## src/rtl/dilithium_pkg.sv

```systemverilog
`default_nettype none
// ============================================================================
// Module      : dilithium_pkg
// Description : Shared constants, controller state encoding and K lookup.
// Revision    : 1.0 - initial release
// ============================================================================
package dilithium_pkg;

    localparam int N            = 256;
    localparam int K_MAX        = 8;
    localparam int COEFF_W_DEF  = 24;
    localparam int OUTPUT_W_DEF = 4;
    localparam int ADDR_W_DEF   = 10;

    typedef enum logic [1:0] {
        ST_IDLE  = 2'd0,
        ST_RUN   = 2'd1,
        ST_DRAIN = 2'd2,
        ST_DONE  = 2'd3
    } ctrl_state_t;

    // Polynomial count for a security level; 0 marks an unsupported level.
    function automatic logic [3:0] k_of_sec(input logic [2:0] sec_lvl);
        case (sec_lvl)
            3'd2:    k_of_sec = 4'd4;
            3'd3:    k_of_sec = 4'd6;
            3'd5:    k_of_sec = 4'd8;
            default: k_of_sec = 4'd0;
        endcase
    endfunction

endpackage
`default_nettype wire

```

## src/rtl/decompose_ctrl_if.sv

```systemverilog
`default_nettype none
// ============================================================================
// Module      : decompose_ctrl_if
// Description : Control, memory and decomposer bus of decompose_ctrl.
// Revision    : 1.0 - initial release
// ============================================================================
interface decompose_ctrl_if import dilithium_pkg::*; #(
    parameter int OUTPUT_W = OUTPUT_W_DEF,
    parameter int COEFF_W  = COEFF_W_DEF,
    parameter int ADDR_W   = ADDR_W_DEF
) ();

    localparam int DATA_W = OUTPUT_W * COEFF_W;

    logic              start;
    logic [2:0]        sec_lvl;
    logic [ADDR_W-1:0] rd_base;
    logic [ADDR_W-1:0] wr_base;
    logic              busy;
    logic              done;
    logic              err;
    logic              rd_en;
    logic [ADDR_W-1:0] rd_addr;
    logic [DATA_W-1:0] rd_data;
    logic              dec_valid_i;
    logic              dec_ready_i;
    logic [DATA_W-1:0] dec_di;
    logic [DATA_W-1:0] dec_doa;
    logic [DATA_W-1:0] dec_dob;
    logic              dec_valid_o;
    logic              dec_ready_o;
    logic              wr_stall;
    logic              wr_en;
    logic [ADDR_W-1:0] wr_addr;
    logic [DATA_W-1:0] wr_doa;
    logic [DATA_W-1:0] wr_dob;

    modport master (
        input  start, sec_lvl, rd_base, wr_base, rd_data, dec_ready_i,
               dec_doa, dec_dob, dec_valid_o, wr_stall,
        output busy, done, err, rd_en, rd_addr, dec_valid_i, dec_di,
               dec_ready_o, wr_en, wr_addr, wr_doa, wr_dob
    );

    modport slave (
        output start, sec_lvl, rd_base, wr_base, rd_data, dec_ready_i,
               dec_doa, dec_dob, dec_valid_o, wr_stall,
        input  busy, done, err, rd_en, rd_addr, dec_valid_i, dec_di,
               dec_ready_o, wr_en, wr_addr, wr_doa, wr_dob
    );

endinterface
`default_nettype wire

```

## src/rtl/skid_fifo2.sv

```systemverilog
`default_nettype none
// ============================================================================
// Module      : skid_fifo2
// Description : Two-entry valid/ready FIFO with occupancy output.
// Revision    : 1.0 - initial release
// ============================================================================
module skid_fifo2 #(
    parameter int WIDTH = 8
) (
    input  logic             clk,
    input  logic             rst,
    input  logic             push_valid,
    input  logic [WIDTH-1:0] push_data,
    output logic             pop_valid,
    input  logic             pop_ready,
    output logic [WIDTH-1:0] pop_data,
    output logic [1:0]       occupancy
);

    logic [WIDTH-1:0] r_mem0;
    logic [WIDTH-1:0] r_mem1;
    logic [1:0]       r_occ;
    logic             w_pop;
    logic             w_push;

    assign pop_valid = (r_occ != 2'd0);
    assign pop_data  = r_mem0;
    assign occupancy = r_occ;
    assign w_pop     = pop_valid & pop_ready;
    // Producer is expected to respect occupancy; a push into a full FIFO is dropped.
    assign w_push    = push_valid & ((r_occ != 2'd2) | w_pop);

    always_ff @(posedge clk) begin
        if (rst) begin
            r_mem0 <= '0;
            r_mem1 <= '0;
            r_occ  <= 2'd0;
        end else begin
            case ({w_push, w_pop})
                2'b10: begin
                    if (r_occ == 2'd0) r_mem0 <= push_data;
                    else               r_mem1 <= push_data;
                    r_occ <= r_occ + 2'd1;
                end
                2'b01: begin
                    r_mem0 <= r_mem1;
                    r_occ  <= r_occ - 2'd1;
                end
                2'b11: begin
                    if (r_occ == 2'd1) begin
                        r_mem0 <= push_data;
                    end else begin
                        r_mem0 <= r_mem1;
                        r_mem1 <= push_data;
                    end
                end
                default: ;
            endcase
        end
    end

endmodule
`default_nettype wire

```

## src/rtl/decompose_ctrl.sv

```systemverilog
`default_nettype none
// ============================================================================
// Module      : decompose_ctrl
// Description : Streams the w vector through one decomposer and writes w1/w0.
// Revision    : 1.0 - initial release
// ============================================================================
module decompose_ctrl import dilithium_pkg::*; #(
    parameter int OUTPUT_W = OUTPUT_W_DEF,
    parameter int COEFF_W  = COEFF_W_DEF,
    parameter int ADDR_W   = ADDR_W_DEF
) (
    input  logic              clk,
    input  logic              rst,
    decompose_ctrl_if.master  bus
);

    localparam int DATA_W         = OUTPUT_W * COEFF_W;
    localparam int WORDS_PER_POLY = N / OUTPUT_W;
    localparam int CNT_W          = $clog2(K_MAX * WORDS_PER_POLY + 1);

    ctrl_state_t       r_state;
    logic [3:0]        r_k;
    logic [ADDR_W-1:0] r_rd_base;
    logic [ADDR_W-1:0] r_wr_base;
    logic [CNT_W-1:0]  r_rd_cnt;
    logic [CNT_W-1:0]  r_wr_cnt;
    logic              r_in_flight;
    logic              r_busy;
    logic              r_done;
    logic              r_err;

    logic [CNT_W-1:0]  w_total;
    logic [3:0]        w_start_k;
    logic              w_active;
    logic              w_dec_ready_o;
    logic              w_head_valid;
    logic [DATA_W-1:0] w_head_data;
    logic [1:0]        w_occ;
    logic              w_pop;
    logic [2:0]        w_credit_used;
    logic              w_rd_en;
    logic              w_wr_en;

    assign w_total   = CNT_W'(r_k) * CNT_W'(WORDS_PER_POLY);
    assign w_start_k = k_of_sec(bus.sec_lvl);
    assign w_active  = (r_state == ST_RUN) || (r_state == ST_DRAIN);

    // Credit counts a word leaving the buffer this cycle so a steady stream
    // sustains one read per cycle without ever overfilling the two entries.
    assign w_pop         = w_head_valid & bus.dec_ready_i;
    assign w_credit_used = {1'b0, w_occ} + {2'b00, r_in_flight} - {2'b00, w_pop};
    assign w_rd_en       = (r_state == ST_RUN) && (w_credit_used < 3'd2);

    assign w_dec_ready_o = w_active & ~bus.wr_stall;
    assign w_wr_en       = bus.dec_valid_o & w_dec_ready_o;

    skid_fifo2 #(
        .WIDTH (DATA_W)
    ) u_skid (
        .clk        (clk),
        .rst        (rst),
        .push_valid (r_in_flight),
        .push_data  (bus.rd_data),
        .pop_valid  (w_head_valid),
        .pop_ready  (bus.dec_ready_i),
        .pop_data   (w_head_data),
        .occupancy  (w_occ)
    );

    assign bus.rd_en       = w_rd_en;
    assign bus.rd_addr     = r_rd_base + ADDR_W'(r_rd_cnt);
    assign bus.dec_valid_i = w_head_valid;
    assign bus.dec_di      = w_head_data;
    assign bus.dec_ready_o = w_dec_ready_o;
    assign bus.wr_en       = w_wr_en;
    assign bus.wr_addr     = r_wr_base + ADDR_W'(r_wr_cnt);
    assign bus.wr_doa      = bus.dec_doa;
    assign bus.wr_dob      = bus.dec_dob;
    assign bus.busy        = r_busy;
    assign bus.done        = r_done;
    assign bus.err         = r_err;

    always_ff @(posedge clk) begin
        if (rst) begin
            r_state     <= ST_IDLE;
            r_k         <= 4'd0;
            r_rd_base   <= '0;
            r_wr_base   <= '0;
            r_rd_cnt    <= '0;
            r_wr_cnt    <= '0;
            r_in_flight <= 1'b0;
            r_busy      <= 1'b0;
            r_done      <= 1'b0;
            r_err       <= 1'b0;
        end else begin
            r_done      <= 1'b0;
            r_err       <= 1'b0;
            r_in_flight <= w_rd_en;
            if (w_rd_en) r_rd_cnt <= r_rd_cnt + CNT_W'(1);
            if (w_wr_en) r_wr_cnt <= r_wr_cnt + CNT_W'(1);

            case (r_state)
                ST_IDLE: begin
                    if (bus.start) begin
                        if (w_start_k == 4'd0) begin
                            r_err <= 1'b1;
                        end else begin
                            r_state   <= ST_RUN;
                            r_busy    <= 1'b1;
                            r_k       <= w_start_k;
                            r_rd_base <= bus.rd_base;
                            r_wr_base <= bus.wr_base;
                            r_rd_cnt  <= '0;
                            r_wr_cnt  <= '0;
                        end
                    end
                end
                ST_RUN: begin
                    if (w_rd_en && (r_rd_cnt == w_total - CNT_W'(1))) r_state <= ST_DRAIN;
                end
                ST_DRAIN: begin
                    if (w_wr_en && (r_wr_cnt == w_total - CNT_W'(1))) begin
                        r_state <= ST_DONE;
                        r_done  <= 1'b1;
                    end
                end
                ST_DONE: begin
                    r_state <= ST_IDLE;
                    r_busy  <= 1'b0;
                end
                default: r_state <= ST_IDLE;
            endcase
        end
    end

endmodule
`default_nettype wire

```

## src/flat_wrapper.sv

```systemverilog
// flat-port wrapper written by rule: the top's interface ports become plain ports
module decompose_ctrl_flat import dilithium_pkg::*;
#(
    parameter int OUTPUT_W = OUTPUT_W_DEF,
    parameter int COEFF_W  = COEFF_W_DEF,
    parameter int ADDR_W   = ADDR_W_DEF
)
  (clk, rst, bus_start, bus_sec_lvl, bus_rd_base, bus_wr_base, bus_rd_data, bus_dec_ready_i, bus_dec_doa, bus_dec_dob, bus_dec_valid_o, bus_wr_stall, bus_busy, bus_done, bus_err, bus_rd_en, bus_rd_addr, bus_dec_valid_i, bus_dec_di, bus_dec_ready_o, bus_wr_en, bus_wr_addr, bus_wr_doa, bus_wr_dob);
  decompose_ctrl_if #(.OUTPUT_W(OUTPUT_W), .COEFF_W(COEFF_W), .ADDR_W(ADDR_W)) bus_i ();
  input  logic clk;
  input  logic rst;
  input wire logic [$bits(bus_i.start)-1:0] bus_start;
  input wire logic [$bits(bus_i.sec_lvl)-1:0] bus_sec_lvl;
  input wire logic [$bits(bus_i.rd_base)-1:0] bus_rd_base;
  input wire logic [$bits(bus_i.wr_base)-1:0] bus_wr_base;
  input wire logic [$bits(bus_i.rd_data)-1:0] bus_rd_data;
  input wire logic [$bits(bus_i.dec_ready_i)-1:0] bus_dec_ready_i;
  input wire logic [$bits(bus_i.dec_doa)-1:0] bus_dec_doa;
  input wire logic [$bits(bus_i.dec_dob)-1:0] bus_dec_dob;
  input wire logic [$bits(bus_i.dec_valid_o)-1:0] bus_dec_valid_o;
  input wire logic [$bits(bus_i.wr_stall)-1:0] bus_wr_stall;
  output wire logic [$bits(bus_i.busy)-1:0] bus_busy;
  output wire logic [$bits(bus_i.done)-1:0] bus_done;
  output wire logic [$bits(bus_i.err)-1:0] bus_err;
  output wire logic [$bits(bus_i.rd_en)-1:0] bus_rd_en;
  output wire logic [$bits(bus_i.rd_addr)-1:0] bus_rd_addr;
  output wire logic [$bits(bus_i.dec_valid_i)-1:0] bus_dec_valid_i;
  output wire logic [$bits(bus_i.dec_di)-1:0] bus_dec_di;
  output wire logic [$bits(bus_i.dec_ready_o)-1:0] bus_dec_ready_o;
  output wire logic [$bits(bus_i.wr_en)-1:0] bus_wr_en;
  output wire logic [$bits(bus_i.wr_addr)-1:0] bus_wr_addr;
  output wire logic [$bits(bus_i.wr_doa)-1:0] bus_wr_doa;
  output wire logic [$bits(bus_i.wr_dob)-1:0] bus_wr_dob;
  assign bus_i.start = bus_start;
  assign bus_i.sec_lvl = bus_sec_lvl;
  assign bus_i.rd_base = bus_rd_base;
  assign bus_i.wr_base = bus_wr_base;
  assign bus_i.rd_data = bus_rd_data;
  assign bus_i.dec_ready_i = bus_dec_ready_i;
  assign bus_i.dec_doa = bus_dec_doa;
  assign bus_i.dec_dob = bus_dec_dob;
  assign bus_i.dec_valid_o = bus_dec_valid_o;
  assign bus_i.wr_stall = bus_wr_stall;
  assign bus_busy = bus_i.busy;
  assign bus_done = bus_i.done;
  assign bus_err = bus_i.err;
  assign bus_rd_en = bus_i.rd_en;
  assign bus_rd_addr = bus_i.rd_addr;
  assign bus_dec_valid_i = bus_i.dec_valid_i;
  assign bus_dec_di = bus_i.dec_di;
  assign bus_dec_ready_o = bus_i.dec_ready_o;
  assign bus_wr_en = bus_i.wr_en;
  assign bus_wr_addr = bus_i.wr_addr;
  assign bus_wr_doa = bus_i.wr_doa;
  assign bus_wr_dob = bus_i.wr_dob;
  decompose_ctrl #(.OUTPUT_W(OUTPUT_W), .COEFF_W(COEFF_W), .ADDR_W(ADDR_W)) u_core (.clk(clk), .rst(rst), .bus(bus_i));
endmodule
```

## config.mk

```make
export PLATFORM = ihp-sg13g2
export DESIGN_NAME = decompose_ctrl_flat
export DESIGN_NICKNAME = d
export VERILOG_FILES = /design/src/rtl/dilithium_pkg.sv /design/src/rtl/decompose_ctrl_if.sv /design/src/rtl/skid_fifo2.sv /design/src/rtl/decompose_ctrl.sv /design/src/flat_wrapper.sv
export SDC_FILE = /design/constraint.sdc
export NUM_CORES = 1
export LEC_CHECK = 0
export BUFFER_PORTS_ARGS = -buffer_cell sg13g2_buf_2
export CORE_ASPECT_RATIO = 1.2
export CORE_UTILIZATION = 54
export CTS_BUF_LIST = sg13g2_buf_4 sg13g2_buf_8
export CTS_CLUSTER_DIAMETER = 80
export CTS_CLUSTER_SIZE = 5
export DETAILED_ROUTE_END_ITERATION = 12
export PLACE_DENSITY = 0.92
export SLEW_MARGIN = 30
export SYNTH_ARGS = -nofsm -noshare
export SYNTH_HDL_FRONTEND = slang
export SYNTH_SLANG_ARGS = --single-unit
```

## constraint.sdc

```tcl
create_clock -name clk -period 3.15 [get_ports clk]
set_input_delay 0 -clock clk [delete_from_list [all_inputs] [get_ports clk]]
set_output_delay 0 -clock clk [all_outputs]
set_load 0.005 [all_outputs]
```

# After elaboration in Yosys (flattened, before gate mapping)
# Index checks and enable logic that the tools add are counted.
# word_totals
regBits,244
in_bits,317
output_inout_bits,315
elab_cells,98
# op_classes
n_addsub,9
order_cmp,1
eq_ne,20
muxes,26
bitwise,10
reduce_logical,19
# ops
cell,n
two-way mux 96 bit,4
one-hot mux 96 bit (3 select lines),1
one-hot mux 96 bit (2 select lines),1
two-way mux 10 bit,8
adder 10 x 1 -> 10 bit (second input constant),2
adder 10 bit,2
== test 10 bit,2
!= test 2 bit (second input constant),8
one-hot mux 4 bit (3 select lines),1
subtractor 10 x 1 -> 10 bit (second input constant),1
AND reduction 3 bit,3
== test 2 bit (second input constant),4
two-way mux 2 bit,4
one-hot mux 2 bit (4 select lines),1
nonzero test 2 bit,4
== test 2 x 1 -> 1 bit (second input constant),3
== test 3 x 2 -> 1 bit (second input constant),2
NOT 1 bit,5
bitwise AND 1 bit,4
zero test 2 bit,2
zero test 4 bit,1
two-way mux 1 bit,4
one-hot mux 2 bit (2 select lines),1
AND reduction 4 bit,1
14 further kinds,16

# Logic depth before layout (Yosys ltp)
# Gate-level depths: netlist of the first run.
# logic_depth
ltp_word,9
depth_mapped,9
mapped_depth_nobuf,7

# Modules after synthesis
# From an unflattened synthesis of the first run, not the netlist that was laid out.
# unflattened
hier_cells,1872
area_unflattened_um2,28660.1
# modules_own_cells
mod,n_inst,cells_each,area_per_inst_um2,seq_area_each_um2
skid_fifo2,1,1312,21752.8,9503.8
decompose_ctrl,1,560,6907.2,2400.5

# Worst setup path after synthesis of the first run
# Ideal clock, no wire load.
# synth_path
path_type,register -> register
from,register u_core.r_state[1]
to,register u_core.r_wr_cnt[9]
setup_time_ns,0.120
arrival_time_ns,1.159
path_slack_ns,1.871
path_stages_with_launch,9
path_buffers,1
period_less_slack_ns,1.279
cell_sequence,dfrbpq_1 buf_8 xnor2_1 nor3_2 nand4_1 nor3_2 nand3_1 xor2_1 nor2_2
# synth_via
elab_chain_cells,8
elab_cells_between_ends,10
cone_classes,eq/ne (2); mux (4); bitwise (2); reduce/logical (2)
# synth_rtl
element,line,source
start: declaration,decompose_ctrl.sv:21,ctrl_state_t r_state;
start signal: assignment,decompose_ctrl.sv:85,r_state <= ST_IDLE;
start signal: assignment,decompose_ctrl.sv:108,r_state <= ST_RUN;
start signal: assignment,decompose_ctrl.sv:119,if (w_rd_en && (r_rd_cnt == w_total - CNT_W'(1))) r_state <= ST_DRAIN;
== test 2 x 1 -> 1 bit / == test 2 bit (equally long branches),decompose_ctrl.sv:46,assign w_active = (r_state == ST_RUN) || (r_state == ST_DRAIN);
logical OR 1 bit (*),decompose_ctrl.sv:46,
bitwise AND 1 bit (*),decompose_ctrl.sv:54,assign w_dec_ready_o = w_active & ~bus.wr_stall;
bitwise AND 1 bit (*),decompose_ctrl.sv:55,assign w_wr_en = bus.dec_valid_o & w_dec_ready_o;
via bus_wr_en,flat_wrapper.sv:30,output wire logic [$bits(bus_i.wr_en)-1:0] bus_wr_en;
two-way mux 10 bit (*),decompose_ctrl.sv:100,if (w_wr_en) r_wr_cnt <= r_wr_cnt + CNT_W'(1);
two-way mux 10 bit,decompose_ctrl.sv:105,if (w_start_k == 4'd0) begin
two-way mux 10 bit,decompose_ctrl.sv:104,if (bus.start) begin
two-way mux 10 bit (*),decompose_ctrl.sv:102,case (r_state)
end signal: assignment,decompose_ctrl.sv:100,
end: declaration,decompose_ctrl.sv:26,logic [CNT_W-1:0] r_wr_cnt;
# Mark *: on every way through the listed nets, which the timed path passes. The rest lies on a longest branch.
# A chain may end at the register's enable or synchronous reset.

# Worst setup path after layout of the first run
# layout_path
from,register u_core.r_in_flight
to,register u_core.u_skid.r_mem0[15] (netlist: u_core.u_skid.pop_data[15])
# layout_via
elab_chain_cells,4
elab_cells_between_ends,8
cone_classes,eq/ne (4); mux (1); bitwise (1); reduce/logical (2)
# layout_rtl
element,line,source
start: declaration,decompose_ctrl.sv:27,logic r_in_flight;
start signal: assignment,decompose_ctrl.sv:98,r_in_flight <= w_rd_en;
bitwise AND 1 bit (*),skid_fifo2.sv:31,assign w_push = push_valid & ((r_occ != 2'd2) | w_pop);
== test 2 bit / == test 2 x 1 -> 1 bit (equally long branches),skid_fifo2.sv:39,"case ({w_push, w_pop})"
!= test 2 bit (no line) / nonzero test 3 bit (equally long branches),-,
AND reduction 2 bit (no line),-,
end signal: assignment,skid_fifo2.sv:41,if (r_occ == 2'd0) r_mem0 <= push_data;
end signal: assignment,skid_fifo2.sv:46,r_mem0 <= r_mem1;
end signal: assignment,skid_fifo2.sv:51,r_mem0 <= push_data;
end: declaration,skid_fifo2.sv:20,logic [WIDTH-1:0] r_mem0;
# Mark *: on every way between the ends. The rest lies on a longest branch, timed or not.

==> summary.md, run 1 <==
| Metric | Value |
|---|---|
| Buf/Inv on CP | 3 |
| Worst slew margin | 0.820 |
| Worst slew pin tran | 0.452 ns |
| Hold buffer count at CTS | 125 |
| 1st-pass router iterations | 5 |
| DRT iter0 DRCs | 996 |
| Clock transition at the registers of the reported paths | 0.03 ns |
| Worst Reg-to-Reg Cells | 8 |
| CTS sink cnt | 243 |
| Vias per cell | 5.94 |
| Row count | 60 |
| Maximum VDD drop | 5540 uV |
| Cell variety after synth | 31 |
| H-tree Lvls | 3 |
| Final core utilization | 0.689 |
| Crit Path Max Fanout | 8 |
| TNS Setup | 0 ns |
| WL per Instance | 29.2 um |
| DP HPWL | 42100 um |
| GP Congestion | 0.617 |
| I/O Buffers | 247 |
| Hold Crit Depth | 0 |
| Maxcap violations | 0 |
| Overall die height | 265 um |
| Total Nets Final | 2353 |
| Pwr Density | 246 nW/um^2 |
| Worst path max stage delay | 0.37 ns |
| Max-fanout violation count | 0 |
| Antenna Nets Post-Route | 0 |
| Die width | 226 um |
| Synth Register Bits | 243 |
| Status | finished clean |
| Vias in the first global route | 11800 |
| CP Capture Type | flop |
| Synth Area per Inst | 15.3 um^2 |
| Critical path type | reg2reg |
| Slew Limit Fails | 0 |
| Worst path most repeated cell | buf_1 |
| First-pass GRT wire length | 88600 um |
| Root Driver | buf_8 |
| Reg-to-Reg Start | u_core.r_in_flight |
| Setup Buffers After CTS | 0 |
| Synthesized cell area | 23700 um^2 |
| TritonCTS Buffers | 58 |
| Share of layout cells above drive strength 1 | 0.156 |
| Crit-path cells | nor2b_1, o21ai_1, buf_1, buf_1, buf_1, mux2_1, nor2_1, nor3_1 |
| Final setup fails | 0 |
| Most frequent cells in the layout | 249 x buf_2, 243 x dfrbpq_1, 243 x tiehi |
| Max Fclk | 531 MHz |
| Largest net degree at the start of global routing | 9 |
| Yosys warnings | 1 |
| I/O pin total | 632 |
| Leak | 1060 nW |
| CTS Buffer Depth | 3 |
| Hold Violations, Final | 0 |
| Skew-Pair Late Insertion Delay | 0.30 ns |
| GR Overflow Total | 0 |
| Synth Instances | 1547 |
| Critical Path Source | u_core.r_in_flight |
| Initial Util | 0.548 |
| Commonest non-fill, non-tap cell in the layout | buf_2 |
| Initial antenna violation count | 0 |
| Post-CTS Resized | 0 |
| N_taps | 0 |
| Minimum clock period after layout | 1.88 ns |
| Slowest-stage cell, CP | o21ai_1 |
| Worst hold path type | in2out |
| GRT Overall Usage | 0.128 |
| Vias | 12100 |
| RSZ-0062 raised after global routing | no |
| CP top delay family | buffers and inverters |
| Core Area | 43300 um^2 |
| Hold WS | 0.00000385 ns |
| Setup crit start kind | flop |
| Ant diodes | 0 |
| Max Clock Skew | 0.0171 ns |
| Syn-to-layout area delta | 25.8% |
| Post-route clock period utilization | 0.598 |
| Critical Path Stages | 8 |
| Die Area | 59900 um^2 |
| CTS tree | built |
| Final Routed Wirelength | 59600 um |
| Seq/Total Area, Yosys | 0.501 |
| Hold_sp | bus_dec_dob[50] |
| CP arrival | 2.04 ns |
| Remaining DRCs | 0 |
| CP required | 3.31 ns |
==> report_power, final <==
group          switching [mW]  total, mW  internal, mW
combinational           0.277      0.559         0.282
clock                   0.922       2.43          1.51
sequential             0.0461       4.35          4.30
total                    1.24       7.34          6.10
==> layer usage <==
metal | global-route usage | up-vias | wire length (um)
Metal1 | - | 5808 | -
Metal2 | 0.346 | 5685 | 31900
Metal3 | 0.171 | 639 | 23000
Metal4 | 0.0151 | 0 | 4710
Metal5 | 0 | - | 0
==> cell families after synthesis <==
family	after synthesis	share of synthesized area
xor gates and xnor gates	61	0.0373
buffers and inverters	338	0.106
muxes	98	0.0749
DFF	243	0.501
other	1	0.000306
AOI/OAI and AO/OA	175	0.0710
and+or+nand+nor	631	0.209
==> cell type report <==
class | count | area [um^2]
Clock inverter | 2 | 10.9
Sequential cell | 243 | 11900
Fill cell | 1912 | 13500
Timing Repair Buffer | 492 | 5160
Inverter | 33 | 180
Clock buffer | 65 | 1530
Tie cell | 243 | 1760
Multi-Input combinational cell | 965 | 9320
==> state kept, by name, summed over array words and instances (netlist names), 2 cells and up <==
name,cells
u_core.u_skid.pop_data,96
u_core.r_k,3
u_core.u_skid.occupancy,2
u_core.r_wr_base,10
u_core.r_state,2
u_core.r_rd_base,10
u_core.r_rd_cnt,10
u_core.u_skid.r_mem1,96
u_core.r_wr_cnt,10
==> path summary, 6_finish.rpt <==
| path | end | slack (ns) |
|---|---|---|
| max | u_core.u_skid.pop_data[15] | 1.27 |
| min | bus_wr_dob[50] | 0.000004 |
| max reg2reg | u_core.u_skid.pop_data[15] | 1.27 |
| min reg2reg | u_core.u_skid.r_mem1[55] | 0.30 |
==> per-stage QoR <==
step           setup slack [ns]  power (mW)  instances  instance area [um^2]
6_report                   1.27        7.34       2043                 29900
4_1_cts                    1.27        7.29       2043                 29900
3_3_place_gp               1.43        4.80       1851                 26300
2_1_floorplan              1.87        4.67       1789                 25500
5_1_grt                    1.12        7.53       2043                 29900
3_5_place_dp               1.30        4.82       1851                 26300
==> cells in the mapped netlist (all sizes together) <==
cell type | count | area share
a21o | 9 | 0.0048
a22oi | 25 | 0.011
nor2b | 5 | 0.0019
mux2 | 98 | 0.075
o21ai | 23 | 0.0088
buf | 305 | 0.098
nor2 | 240 | 0.074
and2 | 12 | 0.0046
and3 | 3 | 0.0016
nand3b | 4 | 0.0021
a21oi | 114 | 0.044
nand3 | 13 | 0.0050
a221oi | 4 | 0.0024
tiehi | 1 | 0.00031
or2 | 8 | 0.0031
and4 | 2 | 0.0012
nand4 | 4 | 0.0018
nand2 | 221 | 0.068
dfrbpq | 243 | 0.50
nand2b | 7 | 0.0027
inv | 33 | 0.0076
or3 | 3 | 0.0016
xnor2 | 42 | 0.026
nor3 | 108 | 0.042
nor4 | 1 | 0.00046
xor2 | 19 | 0.012
No activity file was read; power rests on OpenSTA's default activity.
==> run 2, diff against run 1 <==
--- a/config.mk
+++ b/config.mk
@@ -7,12 +7,12 @@
 export LEC_CHECK = 0
 export BUFFER_PORTS_ARGS = -buffer_cell sg13g2_buf_2
 export CORE_ASPECT_RATIO = 1.2
-export CORE_UTILIZATION = 54
+export CORE_UTILIZATION = 46
 export CTS_BUF_LIST = sg13g2_buf_4 sg13g2_buf_8
 export CTS_CLUSTER_DIAMETER = 80
 export CTS_CLUSTER_SIZE = 5
 export DETAILED_ROUTE_END_ITERATION = 12
-export PLACE_DENSITY = 0.92
+export PLACE_DENSITY = 0.83
 export SLEW_MARGIN = 30
 export SYNTH_ARGS = -nofsm -noshare
 export SYNTH_HDL_FRONTEND = slang
==> constraint.sdc (replaced) <==
create_clock -name clk -period 1.57 [get_ports clk]
set_input_delay 0 -clock clk [delete_from_list [all_inputs] [get_ports clk]]
set_output_delay 0 -clock clk [all_outputs]
set_load 0.005 [all_outputs]
==> run 2 against run 1 <==
  * The flow now finishes with violations (negative setup slack)
  * Final cell count grew 3.5%
  * Sequential power increased by 100%
  * Global-route usage decreased by 1.7 points
  * Largest power group unchanged
  * Highest routed layer is now Metal5
==> summary.md, run 2 (synthesized netlist as in run 1, its figures left out) <==
| Metric | Value |
|---|---|
| Total Nets Final | 2424 (was 2353) |
| WL per Instance | 28.2 um (was 29.2 um) |
| CTS sink cnt | 243 (unchanged) |
| I/O Buffers | 247 (unchanged) |
| Clock transition at the registers of the reported paths | 0.03 ns (about the same) |
| Setup WS pre-CTS | 0.115 ns (was 1.30 ns) |
| Commonest non-fill, non-tap cell in the layout | buf_2 (unchanged) |
| TritonCTS Buffers | 59 (was 58) |
| Fill count | 2454 (was 1912) |
| R2R setup slack | 0.02 ns (was 1.27 ns) |
| Share of layout cells above drive strength 1 | 0.181 (was 0.156) |
| Skew-Pair Late Insertion Delay | 0.29 ns (was 0.30 ns) |
| Initial Util | 0.467 (was 0.548) |
| Critical path type | reg2out (was reg2reg) |
| Die width | 242 um (was 226 um) |
| Largest net degree at the start of global routing | 9 (unchanged) |
| Minimum clock period after layout | 1.64 ns |
| Slew Limit Fails | 0 (unchanged) |
| TNS Setup | -0.272 ns (was 0 ns) |
| Initial antenna violation count | 0 (unchanged) |
| Vias | 12100 (about the same) |
| Ant diodes | 0 (unchanged) |
| Worst hold path type | in2out (unchanged) |
| Pwr Density | 483 nW/um^2 (was 246 nW/um^2) |
| Antenna Nets Post-Route | 0 (unchanged) |
| Vias per cell | 5.73 (was 5.94) |
| Leak | 1490 nW (was 1060 nW) |
| Placed cell area | 26700 um^2 (was 26300 um^2) |
| I/O pin total | 632 (unchanged) |
| Overall die height | 284 um (was 265 um) |
| Die Area | 68800 um^2 (was 59900 um^2) |
| CP Capture Type | output pin (was flop) |
| Post-route clock period utilization | 1.05 |
| H-tree Lvls | 3 (unchanged) |
| GP Congestion | 0.600 (was 0.617) |
| Maxcap violations | 0 (unchanged) |
| Row count | 65 (was 60) |
| DP HPWL | 42900 um (was 42100 um) |
| Worst slew margin | 0.843 (was 0.820) |
| Syn-to-layout area delta | 29.6% (was 25.8%) |
| First-pass GRT wire length | 89500 um (was 88600 um) |
| Max Clock Skew | 0.0164 ns (was 0.0171 ns) |
| Reg-to-Reg Start | u_core.r_state[0] (was u_core.r_in_flight) |
| Status | complete, but fails checks (was finished clean) |
| 1st-pass router iterations | 5 (unchanged) |
| Internal cell power | 12.4 mW (was 6.10 mW) |
| Crit Path Max Fanout | 4 (was 8) |
| CP arrival | 1.64 ns (was 2.04 ns) |
| GRT Overall Usage | 0.111 (was 0.128) |
| Flop pwr share | 0.588 (was 0.592) |
| Max Fclk | 609 MHz |
| Maximum VDD drop | 9970 uV (was 5540 uV) |
| DRT iter0 DRCs | 799 (was 996) |
| Worst slew pin tran | 0.394 ns (was 0.452 ns) |
| Final Routed Wirelength | 59600 um (about the same) |
| Core Area | 50800 um^2 (was 43300 um^2) |
| CTS Buffer Depth | 3 (unchanged) |
| Vias in the first global route | 12100 (was 11800) |
| Root Driver | buf_8 (unchanged) |
| GR Overflow Total | 0 (unchanged) |
| Reg2Reg Capture Point | u_core.r_k[1] (was u_core.u_skid.pop_data[15]) |
| Setup crit end | bus_rd_addr[9] (was u_core.u_skid.pop_data[15]) |
| Sw frac | 0.168 (was 0.170) |
| Hold Crit Depth | 0 (unchanged) |
| Worst Reg-to-Reg Cells | 5 (was 8) |
| Switch Pwr | 2.49 mW (was 1.24 mW) |
| Setup crit start kind | flop (unchanged) |
| Max-fanout violation count | 0 (unchanged) |
| Critical Path Source | u_core.r_rd_cnt[1] (was u_core.r_in_flight) |
| Most frequent cells in the layout | 271 x buf_2, 243 x tiehi, 235 x nor2_1 (was 249 x buf_2, 243 x dfrbpq_1, 243 x tiehi) |
| Final WS setup | -0.0715 ns (was 1.27 ns) |
| Gate power share | 0.078 (was 0.076) |
| Placed cells | 1879 (was 1851) |
| Remaining DRCs | 0 (unchanged) |
| Final setup fails | 8 (was 0) |
| N_taps | 0 (unchanged) |
| RSZ-0062 raised after global routing | yes (was no) |
| Cell area after layout | 30800 um^2 (was 29900 um^2) |
| Clk network pwr share | 0.334 (was 0.331) |
| CTS tree | built (unchanged) |
| Hold Violations, Final | 0 (unchanged) |
| CP required | 1.57 ns (was 3.31 ns) |
| Total Power | 14.8 mW (was 7.34 mW) |
| Non-filler instance count after layout | 2114 (was 2043) |
| Failing checks | negative setup slack |
==> run 2: changes by cell type in the layout (fill, tap and decap cells not counted), moves of 3 or more <==
cell | previous run | this run
nor2_1 | 238 | 235
nor3_1 | 106 | 103
buf_4 | 0 | 6
dfrbpq_2 | 0 | 9
buf_1 | 118 | 149
buf_2 | 249 | 271
buf_8 | 65 | 78
nor3_2 | 2 | 5
dfrbpq_1 | 243 | 234
nor2_2 | 2 | 5
==> run 2: worst max-delay path: stages (launching register included) <==
cell and delay, ns:
dfrbpq_2 0.20, or2_1 0.13, a221oi_1 0.21, buf_1 0.13
o21ai_1 0.07, a221oi_1 0.14, buf_2 0.12, or3_1 0.09
a21o_1 0.07, nand3_1 0.09, buf_2 0.11
==> run 2: cell type report <==
cell class,count,area (um^2),share of cell area
clock buffer,67,1580,0.0514
clock inverter,1,5.44,0.000177
inverter,33,180,0.00584
multi-input combinational,965,9380,0.305
sequential,243,11900,0.388
tie,243,1760,0.0573
timing repair buffer,562,5930,0.193
==> run 2: worst min path at each step <==
stage                            endpoint       startpoint  slack [ns]
after floorplan           bus_dec_ready_o     bus_wr_stall        0.03
after global placement     bus_wr_doa[18]  bus_dec_doa[18]     0.00002
after detailed placement   bus_wr_doa[18]  bus_dec_doa[18]     0.00002
after CTS                  bus_wr_doa[18]  bus_dec_doa[18]     0.00002
after global routing       bus_wr_doa[91]  bus_dec_doa[91]     0.00004
final                      bus_wr_doa[15]  bus_dec_doa[15]    0.000004
==> run 2: per-layer routing <==
layer	track usage	routed length, um	part of all wire
Metal2	0.293	32600	0.55
Metal5	0.00209	314	0.0053
Metal4	0.0122	3620	0.061
Metal3	0.152	23100	0.39
==> run 2: stage by stage <==
stage,hold WS (ns),utilization
3_3_place_gp,0.0000202,0.525
6_report,0.00000386,0.605
2_1_floorplan,0.0272,-
3_5_place_dp,0.0000202,0.525
5_1_grt,0.0000358,0.605
4_1_cts,0.0000202,0.602
==> run 2: power by group through the flow <==
stage / Sequential [mW] / Clock, mW / Combinational, mW
2_1_floorplan: 8.77 / 0 / 0.603
3_3_place_gp: 8.78 / 0 / 0.887
3_5_place_dp: 8.79 / 0 / 0.909
4_1_cts: 8.72 / 4.96 / 1.11
5_1_grt: 8.73 / 5.24 / 1.27
6_report: 8.72 / 4.96 / 1.16
==> run 2: repair_timing <==
| action | 4_1_cts | 5_1_grt |
|---|---|---|
| hold buffers | 125 | 0 |
| setup buffers | 33 | 14 |
| gates resized for setup | 11 | 17 |
| hold endpoints to repair | 142 | 0 |
| pin swaps | 16 | 14 |
| endpoints found under the setup margin | 7 | 45 |
==> run 3, diff against run 2 <==
--- a/config.mk
+++ b/config.mk
@@ -5,14 +5,14 @@
 export SDC_FILE = /design/constraint.sdc
 export NUM_CORES = 1
 export LEC_CHECK = 0
-export BUFFER_PORTS_ARGS = -buffer_cell sg13g2_buf_2
 export CORE_ASPECT_RATIO = 1.2
-export CORE_UTILIZATION = 46
+export CORE_UTILIZATION = 55
 export CTS_BUF_LIST = sg13g2_buf_4 sg13g2_buf_8
 export CTS_CLUSTER_DIAMETER = 80
 export CTS_CLUSTER_SIZE = 5
 export DETAILED_ROUTE_END_ITERATION = 12
-export PLACE_DENSITY = 0.83
+export DONT_BUFFER_PORTS = 1
+export PLACE_DENSITY = 0.79
 export SLEW_MARGIN = 30
 export SYNTH_ARGS = -nofsm -noshare
 export SYNTH_HDL_FRONTEND = slang
==> run 3 against run 2 <==
  * The run ends with negative hold slack, max-fanout violations, negative setup slack unresolved
  * Critical path depth shrank 2
  * Clock skew shrank 0.0054 ns
  * Count of clock-buffer cells in the layout shrank 2
  * Sequential share of layout area grew 2.2 points
  * Combinational power shrank 23%
  * Via count shrank 7.8%
  * Critical endpoint unchanged
  * Highest routed layer is now Metal4
==> summary.md, run 3 (synthesized netlist as in run 1, its figures left out) <==
| Metric | Value |
|---|---|
| Status | complete, but fails checks (unchanged) |
| Failing checks | negative hold slack, max-fanout violations, negative setup slack (was negative setup slack) |
| CP Capture Type | output pin (unchanged) |
| Total Nets Final | 2182 (was 2424) |
| DRT Metal2 WL | 29100 um (was 32600 um) |
| CP required | 1.57 ns (about the same) |
| CTS sink cnt | 243 (unchanged) |
| Row count | 59 (was 65) |
| Most frequent cells in the layout | 243 x tiehi, 237 x nor2_1, 233 x dfrbpq_1 (was 271 x buf_2, 243 x tiehi, 235 x nor2_1) |
| Fill count | 1831 (was 2454) |
| GR Overflow Total | 0 (unchanged) |
| Die Area | 59000 um^2 (was 68800 um^2) |
| 1st-pass router iterations | 5 (unchanged) |
| Max Fclk | 634 MHz (was 609 MHz) |
| Crit Path Max Fanout | 6 (was 4) |
| Worst slew pin tran | 0.310 ns (was 0.394 ns) |
| H-tree Lvls | 3 (unchanged) |
| Vias | 11200 (was 12100) |
| Hold Violations, Final | 11 (was 0) |
| Leak | 1030 nW (was 1490 nW) |
| Vias per cell | 5.97 (was 5.73) |
| I/O pin total | 632 (unchanged) |
| Skew-Pair Late Insertion Delay | 0.29 ns (about the same) |
| GP Congestion | 0.593 (was 0.600) |
| CTS Buffer Depth | 3 (unchanged) |
| Total Power | 14.5 mW (was 14.8 mW) |
| Crit-path cells | or2_1, a221oi_1, buf_1, o21ai_1, a221oi_1, or3_1, a21o_1, nand3_1 (was or2_1, a221oi_1, buf_1, o21ai_1, a221oi_1, buf_2, or3_1, a21o_1, nand3_1, buf_2) |
| Worst slew margin | 0.876 (was 0.843) |
| Core Area | 42200 um^2 (was 50800 um^2) |
| N_taps | 0 (unchanged) |
| Slew Limit Fails | 0 (unchanged) |
| Share of layout cells above drive strength 1 | 0.0727 (was 0.181) |
| Hold WS | -0.0246 ns (was 0.00000386 ns) |
| Setup crit start kind | flop (unchanged) |
| CTS tree | built (unchanged) |
| Placed cell area | 24400 um^2 (was 26700 um^2) |
| Critical path type | reg2out (unchanged) |
| Minimum clock period after layout | 1.58 ns (was 1.64 ns) |
| Root Driver | buf_8 (unchanged) |
| Worst path max stage delay | 0.23 ns (was 0.21 ns) |
| Clock transition at the registers of the reported paths | 0.03 ns (about the same) |
| TNS Setup | -0.00708 ns (was -0.272 ns) |
| I/O Buffers | 0 (was 247) |
| Post-route clock period utilization | 1.00 (was 1.05) |
| TritonCTS Buffers | 58 (was 59) |
| Die width | 225 um (was 242 um) |
| Vias in the first global route | 11000 (was 12100) |
| Final core utilization | 0.691 (was 0.605) |
| Antenna Nets Post-Route | 0 (unchanged) |
| Final WS setup | -0.00708 ns (was -0.0715 ns) |
| Worst path most repeated cell | a221oi_1 |
| Initial Util | 0.563 (was 0.467) |
| Cell area after layout | 29100 um^2 (was 30800 um^2) |
| Final setup fails | 1 (was 8) |
| Worst hold path type | in2reg (was in2out) |
| Slowest-stage cell, CP | a221oi_1 (unchanged) |
| Max Clock Skew | 0.0110 ns (was 0.0164 ns) |
| Metal4 wire len | 2850 um (was 3620 um) |
| DP HPWL | 36900 um (was 42900 um) |
| WL per Instance | 29.6 um (was 28.2 um) |
| Metal3 wire len | 23400 um (was 23100 um) |
| GRT Overall Usage | 0.116 (was 0.111) |
| Largest net degree at the start of global routing | 204 (was 9) |
| Overall die height | 263 um (was 284 um) |
| Max-fanout violation count | 2 (was 0) |
| Commonest non-fill, non-tap cell in the layout | tiehi (was buf_2) |
| CP arrival | 1.58 ns (was 1.64 ns) |
| Maximum VDD drop | 25100 uV (was 9970 uV) |
| Pwr Density | 498 nW/um^2 (was 483 nW/um^2) |
| First-pass GRT wire length | 80100 um (was 89500 um) |
| Remaining DRCs | 0 (unchanged) |
| Final Routed Wirelength | 55400 um (was 59600 um) |
| Ant diodes | 0 (unchanged) |
| Syn-to-layout area delta | 22.7% (was 29.6%) |
| Initial antenna violation count | 0 (unchanged) |
| RSZ-0062 raised after global routing | yes (unchanged) |
| Maxcap violations | 0 (unchanged) |
| DRT iter0 DRCs | 603 (was 799) |
[run 3: changes by cell type in the layout (fill, tap and decap cells not counted), moves of 3 or more]
cell,previous run,this run
buf_1,149,100
buf_2,271,21
buf_4,6,3
buf_8,78,85
dlygate4sd3_1,125,174
[run 3: cell type report]
type / instances / area (um^2) / area share
clock buffers: 65 / 1530 / 0.0526
clock inverters: 1 / 7.26 / 0.000249
inverters: 33 / 180 / 0.00616
multi-input cells: 965 / 9350 / 0.321
flip-flops and latches: 243 / 11900 / 0.409
tie cells: 243 / 1760 / 0.0605
repair buffers: 321 / 4380 / 0.150
[run 3: repair_timing]
item                       CTS  global route
setup buffers                6            24
pin swaps                    7            21
gates resized for setup      2            22
hold endpoints to repair   222            44
setup endpoints to repair    7            46
hold buffers               172             5
[run 3: through the flow]
stage,worst slack (ns),cells
6_report,-0.00708,1871
3_3_place_gp,0.221,1598
4_1_cts,0.00831,1842
2_1_floorplan,0.291,1789
3_5_place_dp,0.184,1598
5_1_grt,-0.171,1871
[run 3: worst paths after layout]
check,endpoint,cells past startpoint,slack (ns),from
worst max-delay path,bus_rd_addr[9],8,-0.007,u_core.r_rd_cnt[1]
worst min-delay path,u_core.u_skid.pop_data[95],2,-0.02,rst
worst max register to register,u_core.bus.err,6,0.07,u_core.r_state[0]
worst min register to register,u_core.u_skid.r_mem1[93],2,0.30,u_core.u_skid.r_mem1[93]
[run 3: routing by layer]
layer   global-route usage  share of wire
Metal2               0.298           0.53
Metal4             0.00925          0.051
Metal5                   0              0
Metal3               0.171           0.42
[run 3: critical path, delay by kind of cell, from the launching register on]
family	cells	cell delay, ns
buf+inv	1	0.13
compound gates	4	0.59
flops	1	0.20
simple gates	3	0.37
[run 3: power breakdown]
part           switching [mW]  total, mW  internal (mW)
sequential              0.118       8.76           8.64
combinational           0.456      0.897          0.441
clock                    1.82       4.86           3.03
